--- config.mk ---
export PLATFORM = asap7
export DESIGN_NAME = program_loader
export DESIGN_NICKNAME = d
export VERILOG_FILES = /design/src/rtl/loader_pkg.sv /design/src/rtl/word_assembler.sv /design/src/rtl/program_loader.sv
export SDC_FILE = /design/constraint.sdc
export NUM_CORES = 1
export LEC_CHECK = 0
export ABC_AREA = 1
export BUFFER_PORTS_ARGS = -buffer_cell BUFx2_ASAP7_75t_R
export CORE_ASPECT_RATIO = 0.5
export CORE_MARGIN = 3
export CORE_UTILIZATION = 25
export CORNER = TC
export CTS_CLUSTER_SIZE = 24
export DETAILED_ROUTE_END_ITERATION = 16
export GPL_TIMING_DRIVEN = 0
export PLACE_DENSITY = 0.46
export RECOVER_POWER = 100
export SETUP_SLACK_MARGIN = 20.0
export SYNTH_ARGS = -nofsm -noshare
export SYNTH_HDL_FRONTEND = slang
export SYNTH_SLANG_ARGS = --single-unit
--- constraint.sdc ---
# times in ps, capacitances in fF
create_clock -name clk -period 448 [get_ports clk]
set_clock_uncertainty 10 [all_clocks]
set_input_delay 134.4 -clock clk [delete_from_list [all_inputs] [get_ports clk]]
set_output_delay 134.4 -clock clk [all_outputs]
set_load 10 [all_outputs]
--- src/rtl/loader_pkg.sv ---
// Shared types and widths for the program loader boot path.
package loader_pkg;

  localparam int unsigned WORD_W = 16;
  localparam int unsigned BYTE_W = 8;

  typedef enum logic [2:0] {
    LEN_HI,
    LEN_LO,
    DATA_HI,
    DATA_LO,
    FILL,
    RUN,
    ERR
  } state_t;

endpackage

--- src/rtl/word_assembler.sv ---
// Joins two big-endian stream bytes into a 16-bit word.
// The high byte is held in a register. The low byte passes straight through,
// so the word and its done pulse are valid on the edge that accepts the low byte.
module word_assembler
  import loader_pkg::*;
(
  input  logic              clk,
  input  logic              reset,
  input  logic              i_accept,
  input  logic              i_phase_lo,
  input  logic [BYTE_W-1:0] i_byte,
  output logic [WORD_W-1:0] o_word,
  output logic              o_done
);

  logic [BYTE_W-1:0] r_hi;

  // Capture the high byte when it is accepted.
  always_ff @(posedge clk) begin
    if (!reset) begin
      r_hi <= '0;
    end else if (i_accept && !i_phase_lo) begin
      r_hi <= i_byte;
    end
  end

  // Present the assembled word together with its completion strobe.
  always_comb begin
    o_word = {r_hi, i_byte};
    o_done = i_accept && i_phase_lo;
  end

endmodule

--- src/rtl/program_loader.sv ---
// Boot loader that receives a length-prefixed program image over a byte-wide
// valid/ready stream. It writes the image into the program ROM, zero-fills the
// remaining ROM words, and then releases the CPU from reset.
module program_loader
  import loader_pkg::*;
#(
  parameter int unsigned rom_size = 22,
  parameter int unsigned addr_w   = 16
) (
  input  logic              clk,
  input  logic              reset,
  input  logic              in_valid,
  input  logic [BYTE_W-1:0] in_data,
  output logic              in_ready,
  output logic              rom_we,
  output logic [addr_w-1:0] rom_addr,
  output logic [WORD_W-1:0] rom_wdata,
  output logic              cpu_reset,
  output logic              loaded,
  output logic              error
);

  localparam logic [addr_w:0] ROM_SIZE_X = (addr_w + 1)'(rom_size);

  state_t            r_state;
  state_t            w_state_nxt;
  logic [addr_w-1:0] r_idx;
  logic [addr_w-1:0] w_idx_nxt;
  logic [addr_w-1:0] r_n;
  logic [addr_w-1:0] w_n_nxt;
  logic              r_we;
  logic              w_we_nxt;
  logic [addr_w-1:0] r_addr;
  logic [addr_w-1:0] w_addr_nxt;
  logic [WORD_W-1:0] r_wdata;
  logic [WORD_W-1:0] w_wdata_nxt;

  logic              w_ready;
  logic              w_accept;
  logic              w_phase_lo;
  logic              w_done;
  logic [WORD_W-1:0] w_word;
  logic [addr_w:0]   w_idx_inc;
  logic              w_len_big;
  logic              w_len_zero;

  word_assembler u_asm (
    .clk        (clk),
    .reset      (reset),
    .i_accept   (w_accept),
    .i_phase_lo (w_phase_lo),
    .i_byte     (in_data),
    .o_word     (w_word),
    .o_done     (w_done)
  );

  // Handshake and status decode from the state register only.
  always_comb begin
    w_ready    = reset && ((r_state == LEN_HI) || (r_state == LEN_LO) ||
                           (r_state == DATA_HI) || (r_state == DATA_LO));
    w_accept   = in_valid && w_ready;
    w_phase_lo = (r_state == LEN_LO) || (r_state == DATA_LO);
    w_idx_inc  = {1'b0, r_idx} + (addr_w + 1)'(1);
    w_len_big  = 32'(w_word) > rom_size;
    w_len_zero = (w_word == '0);
  end

  // Next-state and next-value logic for the FSM, word index and ROM port.
  // r_idx serves as the word index k while data is loading and as the fill
  // address afterwards. Data loading finishes with k+1 == N, and filling
  // starts at address N, so the index continues without a reload.
  always_comb begin
    w_state_nxt = r_state;
    w_idx_nxt   = r_idx;
    w_n_nxt     = r_n;
    w_we_nxt    = 1'b0;
    w_addr_nxt  = r_addr;
    w_wdata_nxt = r_wdata;
    unique case (r_state)
      LEN_HI: begin
        if (w_accept) w_state_nxt = LEN_LO;
      end
      LEN_LO: begin
        if (w_done) begin
          w_idx_nxt = '0;
          if (w_len_big) begin
            w_state_nxt = ERR;
          end else if (w_len_zero) begin
            w_state_nxt = FILL;
          end else begin
            w_n_nxt     = addr_w'(w_word);
            w_state_nxt = DATA_HI;
          end
        end
      end
      DATA_HI: begin
        if (w_accept) w_state_nxt = DATA_LO;
      end
      DATA_LO: begin
        if (w_done) begin
          w_we_nxt    = 1'b1;
          w_addr_nxt  = r_idx;
          w_wdata_nxt = w_word;
          w_idx_nxt   = w_idx_inc[addr_w-1:0];
          w_state_nxt = (w_idx_inc < {1'b0, r_n}) ? DATA_HI : FILL;
        end
      end
      FILL: begin
        if ({1'b0, r_idx} < ROM_SIZE_X) begin
          w_we_nxt    = 1'b1;
          w_addr_nxt  = r_idx;
          w_wdata_nxt = '0;
          w_idx_nxt   = w_idx_inc[addr_w-1:0];
        end else begin
          w_state_nxt = RUN;
        end
      end
      RUN, ERR: begin
      end
      default: w_state_nxt = LEN_HI;
    endcase
  end

  // State register.
  always_ff @(posedge clk) begin
    if (!reset) r_state <= LEN_HI;
    else        r_state <= w_state_nxt;
  end

  // Index, length and registered ROM write port.
  always_ff @(posedge clk) begin
    if (!reset) begin
      r_idx   <= '0;
      r_n     <= '0;
      r_we    <= 1'b0;
      r_addr  <= '0;
      r_wdata <= '0;
    end else begin
      r_idx   <= w_idx_nxt;
      r_n     <= w_n_nxt;
      r_we    <= w_we_nxt;
      r_addr  <= w_addr_nxt;
      r_wdata <= w_wdata_nxt;
    end
  end

  // Drive the output ports.
  always_comb begin
    in_ready  = w_ready;
    rom_we    = r_we;
    rom_addr  = r_addr;
    rom_wdata = r_wdata;
    cpu_reset = (r_state != RUN);
    loaded    = (r_state == RUN);
    error     = (r_state == ERR);
  end

endmodule

==> results of run 1 <==
-- how the worst min path moves through the flow --
stage                     cells after the start  slack [ps]  endpoint
after floorplan                               1          44    r_n[3]
after global placement                        1          48    r_n[3]
after detailed placement                      1          48    r_n[3]
after CTS                                     1          48    r_n[3]
after global routing                          1          50    r_n[3]
final                                         1          47    r_n[3]
-- where the power goes --
part           total (µW)  internal, µW  switching (µW)
registers             217           211            5.18
clock network         200           120            79.5
logic                62.6          20.5            42.1
total                 479           352             127
-- metrics by stage --
stage / setup slack, ps / total power (µW)
floorplan: 67.6 / 272
global placement: 22.6 / 287
detailed placement: 18.3 / 287
CTS: 45.5 / 483
global route: 27.3 / 493
finish: 46.7 / 479
-- cell type report --
type / instances / area (µm²) / share of cell area (%)
Multi-Input combinational cell: 282 / 29.9 / 45.2
Buffer: 19 / 1.39 / 2.10
Clock buffer: 12 / 2.57 / 3.88
Inverter: 95 / 4.17 / 6.31
Timing Repair Buffer: 47 / 3.43 / 5.19
Clock inverter: 4 / 0.292 / 0.441
Tap cell: 76 / 2.22 / 3.35
Sequential cell: 76 / 22.2 / 33.5
-- cells in the mapped netlist (3+ instances only) --
library cell / count / area [µm²]
AO32x1: 25 / 2.92
AND2x2: 20 / 1.75
AOI21x1: 22 / 2.57
AO22x1: 21 / 2.76
AO21x1: 14 / 1.22
AND3x1: 26 / 2.27
DFFHQNx1: 76 / 22.2
XOR2x2: 7 / 1.12
AND4x1: 4 / 0.408
NOR2x1: 39 / 3.41
OA21x2: 7 / 0.714
INVx1: 94 / 4.11
NAND2x1: 44 / 3.85
BUFx2: 19 / 1.39
NOR2x2: 4 / 0.583
NOR3x1: 3 / 0.481
NAND3x1: 8 / 1.28
AND5x1: 3 / 0.350
OA211x2: 11 / 1.28
OAI21x1: 16 / 1.87
-- layout by cell type, fill, tap and decap left out, types with 2 or more instances in the layout --
| cell type | count |
|---|---|
| INVx1 | 94 |
| DFFHQNx1 | 76 |
| BUFx2 | 66 |
| NAND2x1 | 44 |
| NOR2x1 | 39 |
| AND3x1 | 26 |
| AO32x1 | 25 |
| AOI21x1 | 22 |
| AO22x1 | 21 |
| AND2x2 | 20 |
| OAI21x1 | 16 |
| AO21x1 | 14 |
| OA211x2 | 11 |
| BUFx8 | 9 |
| NAND3x1 | 8 |
| OA21x2 | 7 |
| XOR2x2 | 7 |
| AND4x1 | 4 |
| NOR2x2 | 4 |
| INVx3 | 4 |
| AND5x1 | 3 |
| NOR3x1 | 3 |
| OR3x1 | 2 |
| NAND2x2 | 2 |
| BUFx24 | 2 |
-- flip-flops by register name, indices dropped and copies added, names as in the netlist --
signal and flops:
r_n 16, r_state 3, r_idx 16, rom_addr 16
rom_wdata 16, u_asm.r_hi 8, rom_we 1
-- cell families after synthesis --
logic type | count (synthesis)
flip-flops | 76
buffers and inverters | 114
XOR/XNOR | 8
AO/OA/AOI/OAI | 117
AND/OR/NAND/NOR | 156
adder cells (fa/ha/maj) | 1
-- layer usage --
layer  global-route usage, %  wire (µm)  up-vias
M6                         0          0        0
M7                         0          0        -
M1                         -          -     1678
M4                      1.61         95       49
M2                      8.54        631     2289
M3                      6.41        602      138
M5                      1.44         64        0
==> results by stage, run 1 <==
Status:
- The flow ran to the end, and the final reports show no timing, DRC or antenna violations.

GRT:
- The via count of the first global-routing pass is 3736.
- The overall overflow remaining after global route is 0.
- Global routing consumed, over all layers together, 3.68% of the routing resources.
- The first global-routing pass estimated 2120 µm of wire.
- Entering global routing, the biggest net connects 14 pins.

Critical path:
- Among cell families on the critical path, the largest total delay comes from simple AND/OR/NAND/NOR gates.
- The most critical setup path has its startpoint at r_idx[0].
- The number of cells on the critical path is 14.
- Walking the worst path, the cells encountered are NOR2x2 -> NAND2x2 -> INVx2 -> NAND2x1 -> NOR2x1 -> NOR2x2 -> XOR2x2 -> NAND2x1 -> NOR2x1 -> NAND2x1 -> NOR2x1 -> OAI21x1 -> NAND2x1 -> AOI21x1.
- In this design, the critical path's most frequently occurring cell is NAND2x1.
- The largest fanout of any net on the critical path is 9.
- The largest individual stage delay along the critical path comes from the cell DFFHQNx1.
- The endpoint arrival time on the critical path is between 400 and 500 ps.
- The setup path with the least slack is of type reg2reg.
- The highest cell delay on the worst timing path is around 75 ps.
- The number of cells on the worst reg-to-reg path is 14.
- STA classifies the critical path endpoint as a flip-flop.
- The reg-to-reg startpoint is r_idx[0].
- Together, buffers and inverters on the worst path number 1.
- At the worst endpoint, the required time is 479 ps.
- The kind of start point of the critical path is a flip-flop.
- In this run the worst setup path terminates at r_state[1].
- Setup slack on the worst reg-to-reg path comes out at 47 ps.
- The reg-to-reg endpoint is r_state[1].

Yosys:
- The synthesized net count is approximately 480.
- The average footprint of a synthesized cell is 0.122 µm².
- In the synthesized netlist, the number of instances is 472.
- For this run, the register share of the synthesized area comes to 38.5%.
- The xor/xnor cell area share of the yosys netlist is 2.23%.
- The prevailing post-synth register cell is DFFHQNx1.
- The adder-cell share of the synthesized area is 0.228%.
- Summing the areas of all compound-gate instances in the mapped netlist gives 23.4% of the synthesized area.
- The share of synthesized flip-flops with an asynchronous set or reset is 0%.
- The largest family of logic cells by synthesized area is simple AND/OR/NAND/NOR gates.
- The number of library cell types mapped by synthesis is 27.
- The total number of yosys warnings is 1.
- The flop and latch count out of synthesis is 76.
- The share of synthesized cell area in and, or, nand and nor gates is 26.0%.
- The mapped cell area is between 50 and 60 µm².

Drt:
- The number of nets still failing antenna checks after routing is 0.
- Using the TritonRoute via totals, the vias-per-cell ratio works out to roughly 7.
- The number of DRC markers in iteration 0 is 88.
- In the routed design, unresolved DRC markers number 0.
- Detailed routing inserted a total of 4154 vias.
- The post-detailed-route wirelength per cell is 2.28 µm.
- After detailed routing, the total wire length is roughly 1400 µm.
- The first TritonRoute pass finished after 4 iterations.

Hold path:
- The hold path startpoint is r_n[3].
- In this run the worst hold path is classified as reg2reg.

Finish:
- The share of post-route cells with drive strength above 1 is between 20% and 30%.
- After the flow finishes, the layout carries non-filler instances totaling 611.
- The area added between synthesis and finish is 14.8%.
- The finished cells cover 66.1 µm².
- Cells fill 30.1% of the core in the end.
- 0 antenna diodes ended up in the layout.
- Counting the fill cells in the layout gives 1011.
- The net count of the finished layout is 541.

Clock network:
- The number of setup buffers added after CTS is 0.
- The clock net sink count is 76.
- The number of buffers created by CTS is 9.
- Once the clock tree was built, the resizer swapped 0 gates to a different size.
- After clock tree synthesis, the clock-pin slew on the worst setup and hold paths is 18 ps.
- The root cell of the clock tree is BUFx8.
- The number of buffers inserted by hold repair at cts is 0.
- Clock latency on the worst-skew pair, taken at its later pin, is about 56 ps.
- TritonCTS built the clock tree.
- The number of H-tree branching levels is 3.
- In this run the deepest clock path goes through 2 buffers.

Floorplan:
- For this configuration, the core starts out at a cell density of a little over a quarter.
- After floorplanning, the core was sized to cover roughly 220 µm².
- The floorplan step set the die height to 16.7 µm.
- After floorplanning, the core was divided into 38 placement rows.
- The width of the die is about 27 µm.
- 48 I/O pins were placed.
- The overall die area is ~460 µm².

Timing:
- Setup repair after global routing left no endpoint under its margin.
- The shortest period the worst path allows is 401 ps.
- The worst-case hold slack is 46.7 ps.
- Static timing analysis puts the maximum clock frequency at 2.49 GHz.
- The number of max-slew violations in the final report is 0.
- In the finished design, the share of the clock period the worst path needs comes to 89.6%.
- Setup violations remaining at the end of the flow were counted as 0.
- The final-report hold violation count came to 0.
- The setup TNS is 0 ps.
- At the pin with the least slew margin, the transition time is between 80 and 90 ps.
- The worst slew margin relative to its limit is 74.0%.

Place:
- The count of buffers added on input and output ports is 47.
- The instance area at placement is roughly 63 µm².
- Once placement completed, the tool counted placed cells totaling 595.
- Once detailed placement completed, the half-perimeter wirelength came to 1090 µm.
- The congestion estimate from routability-driven global placement came to 0.527.

Power and ir drop:
- For this design the ratio of total power to cell area is 7250 nW/µm².
- The static leakage power is 0.0617 µW.
- The worst supply voltage drop on vdd is 0.00172 V.

Run:
- The number of maximum-capacitance constraint violations is 0.
Power figures use the tool's default switching activity.
==> inputs of run 2 (changes only) <==
--- a/config.mk
+++ b/config.mk
@@ -14,7 +14,7 @@
 export CTS_CLUSTER_SIZE = 24
 export DETAILED_ROUTE_END_ITERATION = 16
 export GPL_TIMING_DRIVEN = 0
-export PLACE_DENSITY = 0.46
+export PLACE_DENSITY = 0.47
 export RECOVER_POWER = 100
 export SETUP_SLACK_MARGIN = 20.0
 export SYNTH_ARGS = -nofsm -noshare
==> constraint.sdc (replaced) <==
# times in ps, capacitances in fF
create_clock -name clk -period 363 [get_ports clk]
set_clock_uncertainty 10 [all_clocks]
set_input_delay 108.9 -clock clk [delete_from_list [all_inputs] [get_ports clk]]
set_output_delay 108.9 -clock clk [all_outputs]
set_load 10 [all_outputs]
==> run 2 against run 1 <==
  * Wire length increased by 1.3%
  * Combinational power increased by 31%
  * Highest routed layer unchanged
  * Sequential share of layout area decreased by 1.3 points
  * Register-to-register slack got worse by 41 ps
  * Global-route usage increased by 0.067 points
  * Fmax increased by 12%
  * Clock power increased by 2%
  * Flip-flop and latch count unchanged
  * Worst hold slack improved by 0.99 ps
  * Die area unchanged
  * Power increased by 15%
  * Cell count increased by 4.7%
==> results by stage, run 2 (synthesis gave the netlist of run 1 again) <==
Timing:
- The number of max-slew violations in the final report is 0 (unchanged).
- The measured slew at the worst slew-check pin is 77.6 ps (-5.68 ps).
- The maximum clock frequency is 2.80 GHz (+12%).
- Setup repair after global routing could not meet its margin everywhere.
- The post-route clock period utilization is 98.4% (+8.8 points).
- The final-report hold violation count was 0 (unchanged).
- The worst setup slack after layout is 5.96 ps (-40.8 ps).
- The number of setup violations in the final report is 0 (unchanged).
- The shortest period the worst path allows is 357 ps (-44.2 ps).
- The worst-case hold slack came to 47.7 ps (+0.994 ps).
- The worst slew margin relative to its limit came to 75.8% (+1.8 points).

Clock network:
- The number of buffers created by CTS came to 9 (unchanged).
- The clock-pin slew on the worst setup and hold paths is 17 ps (about the same).
- The number of buffers inserted by hold repair at cts is 0 (unchanged).
- The clock net sink count is 76 (unchanged).
- The CTS tree is done.
- In this run the clock root is driven by a BUFx8.
- The maximum buffer depth of the clock tree came to 2 (unchanged).
- The number of H-tree branching levels is 3 (unchanged).
- The clock latency reported for the late side of the worst-skew pair came to 55 ps (about the same).

Drt:
- The number of search-and-repair iterations in the first detailed-routing pass came to 4 (unchanged).
- The post-detailed-route wirelength per cell is 2.21 µm (-3.3%).
- The overall routed net length is 1410 µm (+1.3%).
- The number of DRC markers in iteration 0 is 83 (-5.7%).
- The number of nets still failing antenna checks after routing is 0 (unchanged).
- The via count of the routed design is 4178 (+0.58%).
- The post-detailed-route via-to-cell ratio is 6.53 (-4.0%).
- The remaining design rule violation count is 0 (unchanged).

GRT:
- The routing usage on M4 came to 1.65% (+0.041 points).
- The first-pass GRT wire length came to 2150 µm (+1.2%).
- The overall overflow remaining after global route is 0 (unchanged).
- The via count of the first global-routing pass came to 3867 (+3.5%).
- The global-route total usage across every layer is 3.74% (+0.067 points).
- The global routing's busiest layer is M2.
- The global routing usage on M3 was 6.86% (+0.45 points).
- The M2 track demand over resource is 8.38% (-0.16 points).
- The maximum number of pins on one net before global-route repair is 13 (-1).

Critical path:
- The largest fanout of any net on the critical path is 10 (+1).
- The required time of the critical path is 396 ps (-84 ps).
- The top cell family by delay on the critical path is simple AND/OR/NAND/NOR gates.
- Traced cell by cell, the critical path runs through BUFx2 -> AND2x2 -> AND3x1 -> AND5x1 -> AO21x1 -> BUFx2 -> BUFx2 -> AO32x1 -> AND2x2.
- STA classifies the critical path startpoint as a flip-flop.
- The critical path in this run is classified as reg2reg.
- Among the stages of the critical path, the cell type that occurs most often is BUFx2.
- The worst setup path is captured at a flip-flop.
- The endpoint arrival time on the critical path is 390 ps (-43 ps).
- The total buffers and inverters traversed by the critical path is 3 (+2).
- On the critical path, the stage with the largest delay is an instance of AND5x1.
- The highest cell delay on the worst timing path was 52 ps (-23 ps).

Power and ir drop:
- The internal power contribution is 401 µW (+14%).
- The worst supply voltage drop on vdd is 0.00284 V (+65%).
- The combinational fraction of design power is 14.8% (+1.7 points).
- The power density relative to cell area is 8020 nW/µm² (+11%).
- The static leakage power is 0.0677 µW (+9.7%).
- The total power draw was 553 µW (+15%).
- The switching share of total power is 27.5% (+1.0 points).
- The clock network fraction of total power was 36.9% (-4.8 points).
- The switching power was 152 µW (+20%).
- The share of power burned in registers is 48.3% (+3.1 points).

Floorplan:
- The core footprint was 219 µm² (unchanged).
- The starting density of the core is 26.2% (unchanged).
- The width of the die is 27.5 µm (unchanged).
- The chip height was 16.7 µm (unchanged).
- The top-level I/O count is 48 (unchanged).
- The overall die area was 459 µm² (unchanged).
- The row count was 38 (unchanged).

Finish:
- The commonest non-fill, non-tap cell in the layout is INVx1.
- The final instance count without filler cells was 640 (+4.7%).
- In the layout the commonest cells are INVx1, DFFHQNx1, BUFx2.
- The number of antenna diodes is 0 (unchanged).
- The total number of nets in the final design came to 570 (+5.4%).
- The share of post-route cells with drive strength above 1 is 32.6% (+7.0 points).
- From synthesis to final layout, the design area changed by 19.8%.

Place:
- The cell total after placement is 595 (unchanged).
- The number of port buffers is 47 (unchanged).
- The post-placement setup slack is -37.7 ps (-55.9 ps).
- The placer congestion estimate was 0.533 (+1.1%).
- The estimated wirelength of the detail-placed design is 1090 µm (about the same).

Status:
- The flow ran to the end, and the final reports show no timing, DRC or antenna violations.

Hold path:
- The class of the tightest hold or removal check is reg2reg.

Run:
- The number of maximum-capacitance constraint violations came to 0 (unchanged).
[run 2: cell types whose count changed in the layout (fill, tap and decap cells not counted), sizes merged]
cell / previous run / this run
INV: 99 / 98
BUF: 78 / 108
[run 2: power by group through the flow]
stage	combinational (µW)	clock (µW)	sequential (µW)
after floorplan	60.0	0	275
after global placement	77.6	0	276
after detailed placement	77.6	0	276
after CTS	82.2	208	267
after global routing	86.0	218	267
final	81.8	204	267
[run 2: final timing paths]
| kind | from | end | slack [ps] | cells past startpoint |
|---|---|---|---|---|
| min reg2reg | r_n[3] | r_n[3] | 48 | 1 |
| min | r_n[3] | r_n[3] | 48 | 1 |
| max reg2reg | r_idx[10] | r_idx[6] | 6 | 9 |
| max | r_idx[10] | r_idx[6] | 6 | 9 |
[run 2: metal layers]
metal  wire (µm)  part of all wire (%)  vias up
M1             -                     -     1735
M2           613                    43     2240
M3           634                    45      160
M4           101                   7.2       43
M5            62                   4.4        0
M6             0                     0        0
M7             0                     0        -
[run 2: per-stage QoR]
step / TNS, ps / utilization (%) / area, µm²
final: 0 / 31.4 / 69.0
after global routing: -11.1 / 31.4 / 69.0
after CTS: 0 / 31.3 / 68.6
after detailed placement: -1011 / 28.8 / 63.3
after global placement: -974 / 28.8 / 63.3
after floorplan: -0.295 / - / 57.6
[run 2: area by class of cell]
| class | count | area [µm²] |
|---|---|---|
| Clock inverter | 3 | 0.219 |
| Sequential cell | 76 | 22.2 |
| Tap cell | 76 | 2.22 |
| Buffer | 19 | 1.46 |
| Fill cell | 1045 | 150 |
| Clock buffer | 13 | 2.08 |
| Timing Repair Buffer | 76 | 6.02 |
| Multi-Input combinational cell | 282 | 30.5 |
| Inverter | 95 | 4.24 |
[run 2: repair_timing]
action | in CTS | in global routing
hold endpoints to repair | 0 | 0
endpoints found under the setup margin | 50 | 56
resized for setup | 20 | 9
pin swaps | 13 | 5
setup buffers | 26 | 3
